[config.mk]
export PLATFORM = ihp-sg13g2
export DESIGN_NAME = wishbone_2mst_arbiter
export DESIGN_NICKNAME = d
export VERILOG_FILES = /design/src/rtl/wishbone_2mst_arbiter_pkg.sv /design/src/rtl/wishbone_2mst_arbiter_watchdog.sv /design/src/rtl/wishbone_2mst_arbiter.sv
export SDC_FILE = /design/constraint.sdc
export NUM_CORES = 1
export LEC_CHECK = 0
export BUFFER_PORTS_ARGS = -buffer_cell sg13g2_buf_2
export CORE_UTILIZATION = 37
export DETAILED_ROUTE_END_ITERATION = 12
export GPL_TIMING_DRIVEN = 0
export PLACE_DENSITY = 0.88
export SLEW_MARGIN = 20
export SYNTH_ARGS = -nofsm -noshare
export SYNTH_HDL_FRONTEND = slang
export SYNTH_HIERARCHICAL = 1
export SYNTH_SLANG_ARGS = --single-unit
export TNS_END_PERCENT = 10
[constraint.sdc]
create_clock -name wb_clk_i -period 2.32 [get_ports wb_clk_i]
set_input_delay 0.116 -clock wb_clk_i [delete_from_list [all_inputs] [get_ports wb_clk_i]]
set_output_delay 0.116 -clock wb_clk_i [all_outputs]
set_load 0.01 [all_outputs]
[src/rtl/wishbone_2mst_arbiter_pkg.sv]
// Shared types for the two-master Wishbone arbiter: FSM encoding, bus widths, request bundle.
// Latency: n/a (types and constants only).
// Backpressure: n/a.
package wishbone_2mst_arbiter_pkg;

   localparam int WB_ADR_W = 32;
   localparam int WB_DAT_W = 32;
   localparam int WB_SEL_W = 4;

   // Read data handed back when the watchdog terminates a hung access
   localparam logic [WB_DAT_W-1:0] WB_ERR_DATA = 32'hDEAD_BEEF;

   // Encoding doubles as the one-hot grant vector (IDLE = 00)
   typedef enum logic [1:0] {
      ARB_IDLE = 2'b00,
      ARB_OWN0 = 2'b01,
      ARB_OWN1 = 2'b10
   } arb_state_t;

   // One master's request side of the bus
   typedef struct packed {
      logic                cyc;
      logic                stb;
      logic                we;
      logic [WB_ADR_W-1:0] adr;
      logic [WB_DAT_W-1:0] dat;
      logic [WB_SEL_W-1:0] sel;
   } wb_req_t;

   // Owner chosen from IDLE: a lone requester wins, a tie goes to whoever did not own last
   function automatic arb_state_t arb_pick(input logic cyc0, input logic cyc1, input logic last_owner);
      arb_state_t pick;
      pick = ARB_IDLE;
      if (cyc0 && cyc1) begin
         pick = last_owner ? ARB_OWN0 : ARB_OWN1;
      end else if (cyc0) begin
         pick = ARB_OWN0;
      end else if (cyc1) begin
         pick = ARB_OWN1;
      end
      return pick;
   endfunction

endpackage

[src/rtl/wishbone_2mst_arbiter_watchdog.sv]
// Bus watchdog: counts STB-without-ACK cycles and fires to_hit on the last allowed cycle.
// Latency: to_hit is combinational in the cycle the count reaches TIMEOUT-1.
// Backpressure: none; a real ack in the same cycle always suppresses to_hit.
module wb_timeout_watchdog #(
   parameter int              TO_W    = 8,
   parameter logic [TO_W-1:0] TIMEOUT = 8'd255
) (
   input  logic clk,
   input  logic rst,
   input  logic clr,
   input  logic stb,
   input  logic ack,
   output logic to_hit
);

   // A zero TIMEOUT disables the watchdog entirely
   localparam logic            WD_EN   = (TIMEOUT != '0);
   localparam logic [TO_W-1:0] TO_LAST = TIMEOUT - TO_W'(1);

   logic [TO_W-1:0] count;

   assign to_hit = WD_EN && stb && !ack && (count == TO_LAST);

   // Count wait cycles of the current strobe; any ack, idle strobe, owner change or firing restarts it
   always_ff @(posedge clk) begin
      if (rst || clr || !WD_EN || !stb || ack || to_hit) begin
         count <= '0;
      end else begin
         count <= count + TO_W'(1);
      end
   end

endmodule

[src/rtl/wishbone_2mst_arbiter.sv]
// Round-robin arbiter sharing one Wishbone slave port between M0 (host) and M1 (sequencer).
// Latency: 1 cycle from cyc to grant; data/ack paths are combinational through the owner mux.
// Backpressure: non-owner is stalled (no ack) until the owner drops cyc; hung strobes are cut by the watchdog.
module wishbone_2mst_arbiter
   import wishbone_2mst_arbiter_pkg::*;
#(
   parameter int                  TO_W     = 8,
   parameter logic [TO_W-1:0]     TIMEOUT  = 8'd255,
   parameter logic [WB_DAT_W-1:0] ERR_DATA = WB_ERR_DATA
) (
   input  logic                wb_clk_i,
   input  logic                wb_rst_i,

   input  logic                wbs_m0_cyc_i,
   input  logic                wbs_m0_stb_i,
   input  logic                wbs_m0_we_i,
   input  logic [WB_ADR_W-1:0] wbs_m0_adr_i,
   input  logic [WB_DAT_W-1:0] wbs_m0_dat_i,
   input  logic [WB_SEL_W-1:0] wbs_m0_sel_i,
   output logic [WB_DAT_W-1:0] wbs_m0_dat_o,
   output logic                wbs_m0_ack_o,

   input  logic                wbs_m1_cyc_i,
   input  logic                wbs_m1_stb_i,
   input  logic                wbs_m1_we_i,
   input  logic [WB_ADR_W-1:0] wbs_m1_adr_i,
   input  logic [WB_DAT_W-1:0] wbs_m1_dat_i,
   input  logic [WB_SEL_W-1:0] wbs_m1_sel_i,
   output logic [WB_DAT_W-1:0] wbs_m1_dat_o,
   output logic                wbs_m1_ack_o,

   output logic                wbs_s_cyc_o,
   output logic                wbs_s_stb_o,
   output logic                wbs_s_we_o,
   output logic [WB_ADR_W-1:0] wbs_s_adr_o,
   output logic [WB_DAT_W-1:0] wbs_s_dat_o,
   output logic [WB_SEL_W-1:0] wbs_s_sel_o,
   input  logic [WB_DAT_W-1:0] wbs_s_dat_i,
   input  logic                wbs_s_ack_i,

   output logic [1:0]          grant_o,
   output logic                timeout_o
);

   arb_state_t          state;
   logic                last_owner;   // 0 = M0 owned last, 1 = M1 owned last
   wb_req_t             m0_req;
   wb_req_t             m1_req;
   wb_req_t             own_req;
   logic                own_stb;
   logic                owner_drop;
   logic                to_hit;
   logic                own_ack;
   logic [WB_DAT_W-1:0] own_dat;

   assign m0_req = '{cyc: wbs_m0_cyc_i, stb: wbs_m0_stb_i, we: wbs_m0_we_i,
                     adr: wbs_m0_adr_i, dat: wbs_m0_dat_i, sel: wbs_m0_sel_i};
   assign m1_req = '{cyc: wbs_m1_cyc_i, stb: wbs_m1_stb_i, we: wbs_m1_we_i,
                     adr: wbs_m1_adr_i, dat: wbs_m1_dat_i, sel: wbs_m1_sel_i};

   // Ownership FSM: lock the owner for its whole cycle, hand over without an idle bubble
   always_ff @(posedge wb_clk_i) begin
      if (wb_rst_i) begin
         state      <= ARB_IDLE;
         last_owner <= 1'b1;
      end else begin
         case (state)
            ARB_IDLE: begin
               state <= arb_pick(m0_req.cyc, m1_req.cyc, last_owner);
            end
            ARB_OWN0: begin
               if (!m0_req.cyc) begin
                  last_owner <= 1'b0;
                  state      <= m1_req.cyc ? ARB_OWN1 : ARB_IDLE;
               end
            end
            ARB_OWN1: begin
               if (!m1_req.cyc) begin
                  last_owner <= 1'b1;
                  state      <= m0_req.cyc ? ARB_OWN0 : ARB_IDLE;
               end
            end
            default: begin
               state <= ARB_IDLE;
            end
         endcase
      end
   end

   // Route the current owner's request to the slave side; nothing leaks through while idle
   always_comb begin
      own_req = '0;
      case (state)
         ARB_OWN0: own_req = m0_req;
         ARB_OWN1: own_req = m1_req;
         default:  own_req = '0;
      endcase
   end

   // Strobe only counts inside a live cycle, so an owner releasing cyc also clears the watchdog
   assign own_stb    = own_req.cyc & own_req.stb;
   assign owner_drop = ((state == ARB_OWN0) && !m0_req.cyc) ||
                       ((state == ARB_OWN1) && !m1_req.cyc);

   wb_timeout_watchdog #(
      .TO_W    (TO_W),
      .TIMEOUT (TIMEOUT)
   ) u_watchdog (
      .clk    (wb_clk_i),
      .rst    (wb_rst_i),
      .clr    (owner_drop),
      .stb    (own_stb),
      .ack    (wbs_s_ack_i),
      .to_hit (to_hit)
   );

   // Slave side: owner's request, with the strobe withdrawn on the cycle the watchdog terminates it
   assign wbs_s_cyc_o = own_req.cyc;
   assign wbs_s_stb_o = own_stb & ~to_hit;
   assign wbs_s_we_o  = own_req.we;
   assign wbs_s_adr_o = own_req.adr;
   assign wbs_s_dat_o = own_req.dat;
   assign wbs_s_sel_o = own_req.sel;

   // Return path: a stray ack after the owner let go of cyc is not forwarded
   assign own_ack = own_req.cyc & (wbs_s_ack_i | to_hit);
   assign own_dat = to_hit ? ERR_DATA : wbs_s_dat_i;

   assign wbs_m0_ack_o = (state == ARB_OWN0) & own_ack;
   assign wbs_m1_ack_o = (state == ARB_OWN1) & own_ack;
   assign wbs_m0_dat_o = (state == ARB_OWN0) ? own_dat : '0;
   assign wbs_m1_dat_o = (state == ARB_OWN1) ? own_dat : '0;

   assign grant_o   = state;
   assign timeout_o = to_hit;

endmodule

Yosys cells after proc, flatten, opt, wreduce, memory -nomap -nowiden
Index checks and enable logic that the tools add are counted.
{"block": "op_classes", "add_sub_neg": 1, "n_eq_ne": 5, "n_mux": 15, "bitwise_logic": 7, "reduce_logical": 18}
{"op": "case mux 71 bit (2 select lines)", "n": 1}
{"op": "two-way mux 32 bit", "n": 3}
{"op": "two-way mux 2 bit", "n": 6}
{"op": "adder 8 x 1 -> 8 bit, second input constant", "n": 1}
{"op": "== test 8 bit, second input constant", "n": 1}
{"op": "case mux 2 bit (3 select lines)", "n": 1}
{"op": "bitwise AND 1 bit", "n": 5}
{"op": "logical AND 1 bit", "n": 5}
{"op": "logical OR 1 bit", "n": 5}
{"op": "logical NOT 1 bit", "n": 4}
{"op": "inequality test 2 bit, second input constant", "n": 2}
{"op": "two-way mux 1 bit", "n": 3}
{"op": "AND reduction 3 bit", "n": 1}
{"op": "== test 2 x 1 -> 1 bit, second input constant", "n": 1}
{"op": "== test 2 bit, second input constant", "n": 1}
{"op": "logical NOT 2 bit", "n": 1}
{"op": "case mux 1 bit (2 select lines)", "n": 1}
{"op": "AND reduction 2 bit", "n": 1}
{"op": "nonzero test 2 bit", "n": 1}
{"op": "inverter 1 bit", "n": 1}
{"op": "OR 1 bit", "n": 1}
{"block": "totals", "reg_bits": 11, "input_bits": 177, "output_inout_bits": 140, "wordCells": 49}

Depth between registers and ports, before layout
Gate-level depths: netlist of run 1.
{"block": "logic_depth", "ltp_word": 8, "depth_mapped": 11, "ltp_nobuf": 8}

Hierarchy
The synthesis of run 1 kept the hierarchy.
{"module": "wishbone_2mst_arbiter", "instances": 1, "cells_each": 299, "area_per_inst_um2": 2907.7, "seq_area_each_um2": 147.0}
{"module": "wb_timeout_watchdog", "instances": 1, "cells_each": 49, "area_per_inst_um2": 771.1, "seq_area_each_um2": 391.9}

Worst setup path after synthesis of run 1
Ideal clock, no wire load.
{"block": "synth_timing", "path_type": "register to output", "startpoint": "reg state[0] (netlist: grant_o[0])", "endpoint": "out wbs_m0_dat_o[10]", "t_arrival_ns": 1.383, "required_ns": 2.204, "slack_ns": 0.821, "stages_incl_launch_ff": 12, "path_buffers": 3, "cell_sequence": "dfrbpq_1 > buf_16 > nor2b_1 > nand3_1 > nand2_1 > nand2b_1 > or3_1 > nor2_1 > buf_2 > buf_1 > nor2_1 > nor2_1"}
{"block": "synth_via", "elab_chain_len": 7, "elab_cells_between_ends": 8, "classes_between": "eq/ne (2); mux (3); bitwise (1); reduce/logical (2)"}
{"element": "from (decl)", "line_no": "wishbone_2mst_arbiter.sv:45", "source": "arb_state_t state;"}
{"element": "from (signal assigned)", "line_no": "wishbone_2mst_arbiter.sv:69", "source": "state <= arb_pick(m0_req.cyc, m1_req.cyc, last_owner);"}
{"element": "from (signal assigned)", "line_no": "wishbone_2mst_arbiter.sv:74", "source": "state <= m1_req.cyc ? ARB_OWN1 : ARB_IDLE;"}
{"element": "from (signal assigned)", "line_no": "wishbone_2mst_arbiter.sv:80", "source": "state <= m0_req.cyc ? ARB_OWN0 : ARB_IDLE;"}
{"element": "== test 2 bit / == test 2 x 1 -> 1 bit (equally long branches)", "line_no": "wishbone_2mst_arbiter.sv:93", "source": "case (state)"}
{"element": "case mux 71 bit (2 select lines) (*)", "line_no": "wishbone_2mst_arbiter.sv:93"}
{"element": "bitwise AND 1 bit (*)", "line_no": "wishbone_2mst_arbiter.sv:101", "source": "assign own_stb = own_req.cyc & own_req.stb;"}
{"element": "named net own_stb", "line_no": "wishbone_2mst_arbiter.sv:50", "source": "logic own_stb;"}
{"element": "logical AND 1 bit (*) (2 in a row)", "line_no": "wishbone_2mst_arbiter_watchdog.sv:22", "source": "assign to_hit = WD_EN && stb && !ack && (count == TO_LAST);"}
{"element": "named net timeout_o", "line_no": "wishbone_2mst_arbiter.sv:42", "source": "output logic timeout_o"}
{"element": "two-way mux 32 bit (*)", "line_no": "wishbone_2mst_arbiter.sv:127", "source": "assign own_dat = to_hit ? ERR_DATA : wbs_s_dat_i;"}
{"element": "two-way mux 32 bit (*)", "line_no": "wishbone_2mst_arbiter.sv:131", "source": "assign wbs_m0_dat_o = (state == ARB_OWN0) ? own_dat : '0;"}
{"element": "to (decl)", "line_no": "wishbone_2mst_arbiter.sv:20", "source": "output logic [WB_DAT_W-1:0] wbs_m0_dat_o,"}
Mark *: on every way through the listed nets, which the timed path passes. The rest lies on a longest branch.

Final worst setup path of run 1
{"block": "layout_timing", "startpoint": "reg state[0] (netlist: grant_o[0])", "endpoint": "out wbs_m1_dat_o[16]"}
{"block": "layout_via", "elab_chain_len": 7, "elab_cells_between_ends": 8, "classes_between": "eq/ne (2); mux (3); bitwise (1); reduce/logical (2)"}
{"element": "== test 2 bit / == test 2 x 1 -> 1 bit (equally long branches)", "line_no": "wishbone_2mst_arbiter.sv:93"}
{"element": "case mux 71 bit (2 select lines) (*)", "line_no": "wishbone_2mst_arbiter.sv:93"}
{"element": "bitwise AND 1 bit (*)", "line_no": "wishbone_2mst_arbiter.sv:101"}
{"element": "named net own_stb", "line_no": "wishbone_2mst_arbiter.sv:50"}
{"element": "logical AND 1 bit (*) (2 in a row)", "line_no": "wishbone_2mst_arbiter_watchdog.sv:22"}
{"element": "two-way mux 32 bit (*)", "line_no": "wishbone_2mst_arbiter.sv:127"}
{"element": "two-way mux 32 bit (*)", "line_no": "wishbone_2mst_arbiter.sv:132", "source": "assign wbs_m1_dat_o = (state == ARB_OWN1) ? own_dat : '0;"}
{"element": "to (decl)", "line_no": "wishbone_2mst_arbiter.sv:29", "source": "output logic [WB_DAT_W-1:0] wbs_m1_dat_o,"}
Marked as above.

==> run_results.csv, run 1 <==
group,metric,value,unit
run_status,run_status,"complete, no violations",
synth,synth_top_cells_by_count,"99 x nor2_1, 77 x inv_1, 70 x a22oi_1",
floorplanning,n_tap_cell,0,
drt,maxUsedRoutingLayer,"Metal5",
drt,wl_per_cell,24.7,um
finish,drive_gt1_frac,0.503,
floorplanning,rows,26,
critical_path,cp_slowest_cell,"dfrbpq_1",
critical_path,critPathMaxFanout,8,
global_routing,overflow,0,
synth,synth.area.top_cells,"a22oi_1 21%, nor2_1 20%, dfrbpq_1 15%",
synth,yosysMostFrequentCell,"nor2_1",
critical_path,critical_path.top_delay_family,"simple AND/OR/NAND/NOR gates",
finish,instances_no_fill,702,
synth,syn_inst,348,
power_and_ir_drop,p_total,786,uW
sta,finalCriticalPeriod,2.13,ns
synth,synth.avg_cell_area,10.6,um^2
synth,synth_top_area_frac,0.206,
placed_design,dp_cells,696,
sta,tns,0,ns
synth,synth_area,3680,um^2
critical_path,worstPathRequired,2.20,ns
drt,drc_errors,0,
power_and_ir_drop,ir_drop,1.01,mV
critical_path,crit_buf_inv,6,
floorplanning,core_region_area,9770,um^2
critical_path,worstSetupEndpointType,"primary output",
critical_path,worstPathCellList,"buf_16, buf_1, nor2b_1, nand3_1, nand2_1, nand2b_1, or3_1, nor2_1, buf_2, buf_1, buf_2, nor2_1, nor2_1, buf_2",
placed_design,postPlaceCellArea,6780,um^2
clock_network,clk_latency,0.17,ns
sta,maxSlewViolCount,0,
global_routing,antenna_found_initial,0,
critical_path,slowest_delay,0.22,ns
power_and_ir_drop,power_density,115,nW/um^2
floorplanning,die-area,18200,um^2
sta,worstMarginPinSlew,0.238,ns
floorplanning,die_w,135,um
synth,synth_area_leader_cell,"a22oi_1",
sta,skew,0.00639,ns
global_routing,grt_max_degree,11,
drt,wl_metal3,8630,um
drt,antenna_left,0,
clock_network,tritoncts.num_buffers,3,
global_routing,grt_usage,0.118,
floorplanning,start_util,0.377,
drt,firstDrtPassIters,5,
synth,synth-main-ff-cell,"dfrbpq_1",
clock_network,htree_levels,1,
finish,final_area,6850,um^2
clock_network,cts_tree,"done",
synth,ys.warnings.count,4,
finish,nNetsFinal,880,
sta,rsz0062_at_grt,"no",
finish,num_antenna_cells,0,
critical_path,crit_arrival,2.02,ns
synth,yosys_register_bits,11,
clock_network,clock_path_buffers,2,
synth,yosysSeqAreaShare,0.146,
power_and_ir_drop,leakage,0.245,uW
drt,num_vias,3521,
sta,drv_fanout,0,
sta,slew_headroom,0.905,
finish,area.growth.synth_to_final,86.1,%
sta,setup_viol,0,
synth,synth_cell_types,29,
placed_design,dp_hpwl,15700,um
drt,via_per_inst,5.02,
placed_design,port_buffers,316,
drt,drt_wl_total,17300,um
clock_network,clock_sinks,11,
sta,fin_crit_sh,0.919,
job,maxCapViolCount,0,
clock_network,postCtsSetupBuffers,0,
drt,wirelength_metal2,7830,um
finish,fin_util,0.701,
worst_hold_path,hp-class,"in2reg",
floorplanning,pin_count,317,
drt,route.metal4.wl,875,um
drt,drtIter0Drc,286,
global_routing,grt_pass1_vias,3364,
global_routing,grt_pass1_wl,23900,um
clock_network,clk_transition_reported_paths,0.04,ns
floorplanning,die_y,135,um
critical_path,cp-start-kind,"register",
sta,hold_viol,0,
clock_network,root_buffer,"buf_4",
critical_path,worstSetupPathType,"reg2out",
sta,fmax,0.469,GHz
placed_design,gp_congestion,0.646,
critical_path,ff2ff_setup_slack,0.82,ns
## state kept, by name, summed over array words and instances, names as in the netlist
register          flops
last_owner            1
grant_o               2
u_watchdog/count      8
## routing by layer
| layer | vias to the layer above | GRT usage |
|---|---|---|
| Metal5 | - | 0 |
| Metal4 | 2 | 0.00261 |
| Metal3 | 136 | 0.201 |
| Metal2 | 1557 | 0.276 |
| Metal1 | 1826 | - |
## area by class of cell
cell class / instances / area [um^2]
Multi-Input combinational cell: 229 / 2070
Buffer: 28 / 626
Sequential cell: 11 / 539
Tie cell: 11 / 79.8
Clock buffer: 3 / 43.5
Clock inverter: 1 / 5.44
Fill cell: 503 / 2920
Timing Repair Buffer: 341 / 3050
Inverter: 78 / 430
## worst reg2reg max path: cells and delay by family, from the launching register on
kind	cells	stage delay [ns]
AND/OR/NAND/NOR	6	0.71
buffers and inverters	2	0.23
AO/OA/AOI/OAI	1	0.22
flip-flops	1	0.22
## cell families after synthesis
kind of cell | synth area share
and+or+nand+nor | 0.310
DFF | 0.146
other | 0.00395
xor gates and xnor gates | 0.0158
AOI/OAI and AO/OA | 0.237
buffers and inverters | 0.287
## what timing repair did
item                                    4_1_cts  5_1_grt
endpoints found under the setup margin        0       31
hold buffers                                  0        0
gates resized for setup                       0        3
endpoints found under the hold margin         0        0
## layout by cell type (no fill, tap or decap), types with 3 or more instances in the layout
| master | count |
|---|---|
| nand2b_1 | 11 |
| buf_2 | 323 |
| buf_8 | 12 |
| nor3_1 | 5 |
| nand2_1 | 7 |
| nand3_1 | 6 |
| dfrbpq_1 | 11 |
| a21oi_1 | 6 |
| nor2_1 | 99 |
| o21ai_1 | 5 |
| tiehi | 11 |
| buf_16 | 5 |
| xnor2_1 | 3 |
| buf_1 | 25 |
| a22oi_1 | 70 |
| inv_1 | 78 |
| buf_4 | 7 |
## final timing paths
path / endpoint / cells past startpoint / startpoint
worst min-delay path: grant_o[0] / 2 / wb_rst_i
worst max-delay path: wbs_m1_dat_o[16] / 14 / grant_o[0]
worst min register to register: u_watchdog/count[6] / 2 / u_watchdog/count[6]
worst max register to register: u_watchdog/count[5] / 9 / grant_o[0]
## through the flow
step | hold WS [ns] | setup slack [ns]
floorplan | 0.174 | 0.821
global placement | 0.281 | 0.648
global route | 0.121 | 0.00204
CTS | 0.102 | 0.134
detailed placement | 0.279 | 0.335
finish | 0.109 | 0.187
## report_power, final
| group | internal, uW | switching (uW) | total [uW] |
|---|---|---|---|
| sequential | 259 | 2.81 | 262 |
| clock | 48.8 | 41.0 | 90.0 |
| combinational | 236 | 198 | 434 |
| total | 544 | 242 | 786 |
(Power assumes the default switching activity.)
==> run 2: changes to the inputs <==
==> constraint.sdc (replaced) <==
create_clock -name wb_clk_i -period 2.32 [get_ports wb_clk_i]
set_input_delay 0.464 -clock wb_clk_i [delete_from_list [all_inputs] [get_ports wb_clk_i]]
set_output_delay 0.464 -clock wb_clk_i [all_outputs]
set_load 0.01 [all_outputs]
==> run 2 against run 1 <==
Effect of this change:
- total power up 0.23%
- clock-buffer cell count unchanged
- hold slack better by 0.21 ns
- first-iteration DRC count down 5.2%
- via count up 1.9%
- critical path type unchanged
- highest routed layer is now Metal4
- maximum frequency down 3.5%
- critical endpoint unchanged
- non-clock buffer count up 6
- clock power down 0.8%
==> run_results.csv, run 2 (same netlist as run 1, synthesis figures left out) <==
group,metric,value,unit
floorplanning,die_w,135,um
sta,whs,0.319,ns
floorplanning,die_y,135,um
worst_hold_path,worstHoldStart,"u_watchdog/count[6]",
critical_path,r2r_cells,9,
finish,final_common_cell,"buf_2",
drt,via_per_inst,5.07,
clock_network,clock_sinks,11,
global_routing,antenna_found_initial,0,
sta,finalCriticalPeriod,2.21,ns
floorplanning,n_tap_cell,0,
clock_network,cts_hold_buffers,0,
critical_path,cp-start-kind,"register",
run_status,run_status,"complete, no violations",
power_and_ir_drop,ir_drop,1.01,mV
sta,fin_crit_sh,0.953,
critical_path,worstSetupPathType,"reg2out",
sta,setup_viol,0,
critical_path,cp-startpoint,"grant_o[0]",
clock_network,cts_tree,"done",
clock_network,htree_levels,1,
critical_path,ff2ff_setup_slack,0.92,ns
clock_network,tritoncts.num_buffers,3,
drt,drtIter0Drc,271,
finish,drive_gt1_frac,0.508,
critical_path,worstPathRequired,1.86,ns
global_routing,grt_usage,0.118,
clock_network,clk_latency,0.17,ns
finish,largest_register_ffs,8,
finish,layout_common_cells,"323 x buf_2, 98 x nor2_1, 78 x inv_1, 70 x a22oi_1, 28 x buf_1",
critical_path,r2r-end,"u_watchdog/count[5]",
global_routing,grt_max_degree,11,
sta,hold_viol,0,
floorplanning,die-area,18200,um^2
drt,num_vias,3589,
finish,largest-register,"u_watchdog/count",
sta,drv_fanout,0,
global_routing,grt_pass1_wl,24000,um
floorplanning,core_region_area,9770,um^2
drt,wl_per_cell,24.7,um
sta,maxSlewViolCount,0,
placed_design,gp_congestion,0.646,
drt,drt_wl_total,17500,um
power_and_ir_drop,power_density,114,nW/um^2
clock_network,clk_transition_reported_paths,0.05,ns
critical_path,worstSetupEndpointType,"primary output",
floorplanning,pin_count,317,
finish,num_antenna_cells,0,
placed_design,port_buffers,316,
clock_network,clock_path_buffers,2,
critical_path,endpoint,"wbs_m1_dat_o[16]",
drt,firstDrtPassIters,4,
floorplanning,rows,26,
critical_path,crit_arrival,1.75,ns
critical_path,r2r_start,"grant_o[0]",
placed_design,dp_hpwl,15700,um
drt,antenna_left,0,
sta,slew_headroom,0.907,
floorplanning,start_util,0.377,
clock_network,root_buffer,"buf_4",
finish,nNetsFinal,886,
power_and_ir_drop,leakage,0.241,uW
global_routing,overflow,0,
finish,area.growth.synth_to_final,88.4,%
global_routing,grt_pass1_vias,3396,
sta,tns,0,ns
worst_hold_path,hp-class,"reg2reg",
sta,worstMarginPinSlew,0.232,ns
finish,fin_util,0.710,
sta,skew,0.00546,ns
critical_path,critPathMaxFanout,8,
sta,fmax,0.453,GHz
job,maxCapViolCount,0,
drt,drc_errors,0,
run 2: changes by cell type in the layout (fill, tap and decap cells not counted), sizes merged:
cell / before / now
buf: 372 / 378
run 2: worst min path at each step:
stage / end / slack (ns) / cells after the start
floorplan: u_watchdog/count[6] / 0.29 / 2
global placement: u_watchdog/count[6] / 0.31 / 2
detailed placement: u_watchdog/count[6] / 0.31 / 2
CTS: u_watchdog/count[6] / 0.32 / 2
global route: u_watchdog/count[6] / 0.35 / 2
finish: u_watchdog/count[6] / 0.32 / 2
run 2: area by class of cell:
| type | count | area [um^2] |
|---|---|---|
| buffer | 28 | 630 |
| clock buffer | 3 | 43.5 |
| clock inverter | 1 | 5.44 |
| fill | 503 | 2830 |
| inverter | 78 | 430 |
| multi-input combinational | 229 | 2080 |
| sequential | 11 | 541 |
| tie | 11 | 79.8 |
| timing repair buffer | 347 | 3120 |
run 2: routing by layer:
| metal | global-route usage | wire length (um) | up-vias |
|---|---|---|---|
| Metal1 | - | - | 1841 |
| Metal2 | 0.277 | 7860 | 1596 |
| Metal3 | 0.202 | 8720 | 152 |
| Metal4 | 0.00287 | 926 | 0 |
| Metal5 | 0 | 0 | - |
run 2: through the flow:
| step | cells | power (uW) | worst slack (ns) | cell area, um^2 |
|---|---|---|---|---|
| after floorplan | 357 | 461 | 0.302 | 3750 |
| after global placement | 673 | 675 | 0.0361 | 6610 |
| after detailed placement | 696 | 693 | -0.119 | 6780 |
| after CTS | 703 | 784 | 0.0215 | 6870 |
| after global routing | 708 | 830 | -0.0286 | 6940 |
| final | 708 | 788 | 0.110 | 6940 |
run 2: worst max-delay path, cell delays in order, from the launching register on:
cell,delay (ns)
dfrbpq_2,0.22
buf_16,0.08
buf_2,0.11
nand4_1,0.17
nand2_2,0.08
nand2b_1,0.09
or3_1,0.16
nor2_1,0.08
buf_2,0.12
buf_2,0.11
buf_4,0.12
nor2_1,0.06
nor2_2,0.09
buf_2,0.11
run 2: where the power goes:
part	switching, uW	internal [uW]	total [uW]
Combinational	199	237	436
Sequential	2.82	259	262
Clock	40.4	48.8	89.3
Total	243	545	788
run 2: repair_timing:
item,4_1_cts,5_1_grt
resized for setup,6,8
setup endpoints to repair,49,50
setup buffers,3,3
pin swaps,1,1
==> run 3: changes to the inputs <==
- BUFFER_PORTS_ARGS: -buffer_cell sg13g2_buf_2 -> -buffer_cell sg13g2_buf_4
==> run 3 against run 2 <==
Effect of this change:
- maximum frequency fell by 2.5%
- clock skew is 0.0019 ns lower
- largest cell class unchanged
- combinational power grew 31%
- flip-flop and latch count stayed put
- total power rose by 18%
- final cell count increased by 3.4%
- global-route usage is 2.2 points higher
- highest routed layer is now Metal5
- critical endpoint is now u_watchdog/count[3]
==> run_results.csv, run 3 (same netlist as run 1, synthesis figures left out) <==
group,metric,value,unit
floorplanning,start_util,0.377,
clock_network,clock_sinks,11,
finish,final_common_cell,"buf_4",
critical_path,worstSetupEndpointType,"register",
floorplanning,die-area,18200,um^2
critical_path,cp-start-kind,"input port",
finish,drive_gt1_frac,0.497,
sta,setup_ws,0.0540,ns
sta,setup_viol,0,
placed_design,pre_cts_ws,-0.152,ns
job,maxCapViolCount,0,
critical_path,worstSetupPathType,"in2reg",
power_and_ir_drop,ir_drop,1.21,mV
drt,drtIter0Drc,281,
drt,wirelength_metal2,9480,um
global_routing,grt_pass1_vias,3543,
floorplanning,n_tap_cell,0,
worst_hold_path,worstHoldStart,"u_watchdog/count[6]",
finish,nFillCells,294,
drt,num_vias,3828,
sta,maxSlewViolCount,0,
drt,drc_errors,0,
critical_path,cp_slowest_cell,"or3_1",
finish,nNetsFinal,910,
finish,largest-register,"u_watchdog/count",
sta,skew,0.00353,ns
floorplanning,core_region_area,9770,um^2
drt,wl_per_cell,28.3,um
critical_path,critical_path.top_delay_family,"buffers and inverters",
floorplanning,rows,26,
critical_path,crit_arrival,2.33,ns
finish,instances_no_fill,732,
sta,drv_fanout,0,
critical_path,r2r_start,"grant_o[0]",
clock_network,clk_latency,0.18,ns
power_and_ir_drop,power_density,105,nW/um^2
clock_network,root_buffer,"buf_4",
run_status,run_status,"complete, no violations",
floorplanning,die_y,135,um
sta,hold_viol,0,
floorplanning,die_w,135,um
placed_design,gp_congestion,0.673,
drt,firstDrtPassIters,4,
power_and_ir_drop,leakage,0.188,uW
drt,route.metal4.wl,1270,um
finish,layout_common_cells,"326 x buf_4, 96 x nor2_1, 78 x inv_1, 70 x a22oi_1, 51 x buf_1",
clock_network,tritoncts.num_buffers,3,
finish,multiInputGateArea,2100,um^2
clock_network,cts_hold_buffers,0,
worst_hold_path,hp-class,"reg2reg",
sta,fmax,0.441,GHz
placed_design,dp_hpwl,18300,um
global_routing,grt_pass1_wl,27600,um
clock_network,clk_transition_reported_paths,0.05,ns
critical_path,critPathMaxFanout,4,
global_routing,overflow,0,
critical_path,worstPathRequired,2.38,ns
critical_path,crit_buf_inv,17,
critical_path,cpMostUsedCell,"buf_1",
global_routing,antenna_found_initial,0,
drt,via_per_inst,5.23,
placed_design,dp_cells,698,
finish,ff_latch_area,541,um^2
finish,area.growth.synth_to_final,141,%
sta,worstMarginPinSlew,0.236,ns
global_routing,grt_max_degree,9,
finish,num_antenna_cells,0,
drt,wl_metal3,9910,um
sta,slew_headroom,0.906,
clock_network,clock_path_buffers,2,
critical_path,slowest_delay,0.20,ns
drt,antenna_left,0,
finish,largest_register_ffs,8,
floorplanning,pin_count,317,
drt,drt_wl_total,20700,um
placed_design,port_buffers,316,
sta,fin_crit_sh,0.977,
drt,maxUsedRoutingLayer,"Metal5",
clock_network,htree_levels,1,
sta,finalCriticalPeriod,2.27,ns
clock_network,cts_tree,"done",
global_routing,grt_usage,0.140,
critical_path,worstPathCellList,"buf_4, nor2b_2, nand3_1, nand2_2, nand2b_1, or3_1, buf_1, buf_1, buf_1, buf_1, buf_1, buf_1, buf_1, buf_1, buf_1, buf_1, buf_1, buf_1, buf_1, buf_1, buf_1, buf_1, nand3_1, a21oi_2",
critical_path,cp-startpoint,"wbs_m1_cyc_i",
[run 3: power by group]
| group | total (uW) | internal [uW] | switching (uW) |
|---|---|---|---|
| clock | 96.6 | 49.0 | 47.6 |
| combinational | 572 | 356 | 215 |
| sequential | 263 | 259 | 3.51 |
| total | 931 | 664 | 266 |
[run 3: what timing repair did]
item / 4_1_cts / 5_1_grt
setup buffers: 2 / 30
resized for setup: 9 / 11
endpoints found under the setup margin: 50 / 61
pin swaps: 1 / 5
[run 3: per-stage QoR]
step	util	power, uW	hold WS [ns]	area (um^2)	TNS (ns)
after floorplan	-	461	0.285	3750	0
after detailed placement	0.872	828	0.303	8510	-4.85
after global routing	0.908	973	0.342	8870	-0.178
after global placement	0.853	803	0.303	8330	-0.0128
after CTS	0.881	923	0.317	8610	0
final	0.908	931	0.317	8870	0
[run 3: cell type report]
type / count / share of cell area
tie: 11 / 0.00901
timing repair buffer: 371 / 0.567
clock inverter: 1 / 0.000614
sequential: 11 / 0.0610
buffer: 28 / 0.0729
inverter: 78 / 0.0485
clock buffer: 3 / 0.00491
multi-input combinational: 229 / 0.236
[run 3: layer usage]
metal   global-route usage  vias to the layer above
Metal4             0.00652                        6
Metal3               0.235                      204
Metal1                   -                     1892
Metal5                   0                        -
Metal2               0.330                     1726
[run 3: worst paths after layout]
path	to	slack, ns	cells past startpoint
setup / recovery	u_watchdog/count[3]	0.05	24
setup reg to reg	u_watchdog/count[3]	0.08	25
hold / removal	u_watchdog/count[6]	0.32	2
hold reg to reg	u_watchdog/count[6]	0.32	2
[run 3: tightest hold or removal path: cells and delay by family, from the launching register on]
kind | cells | cell delay, ns
flops | 1 | 0.19
simple gates | 2 | 0.10
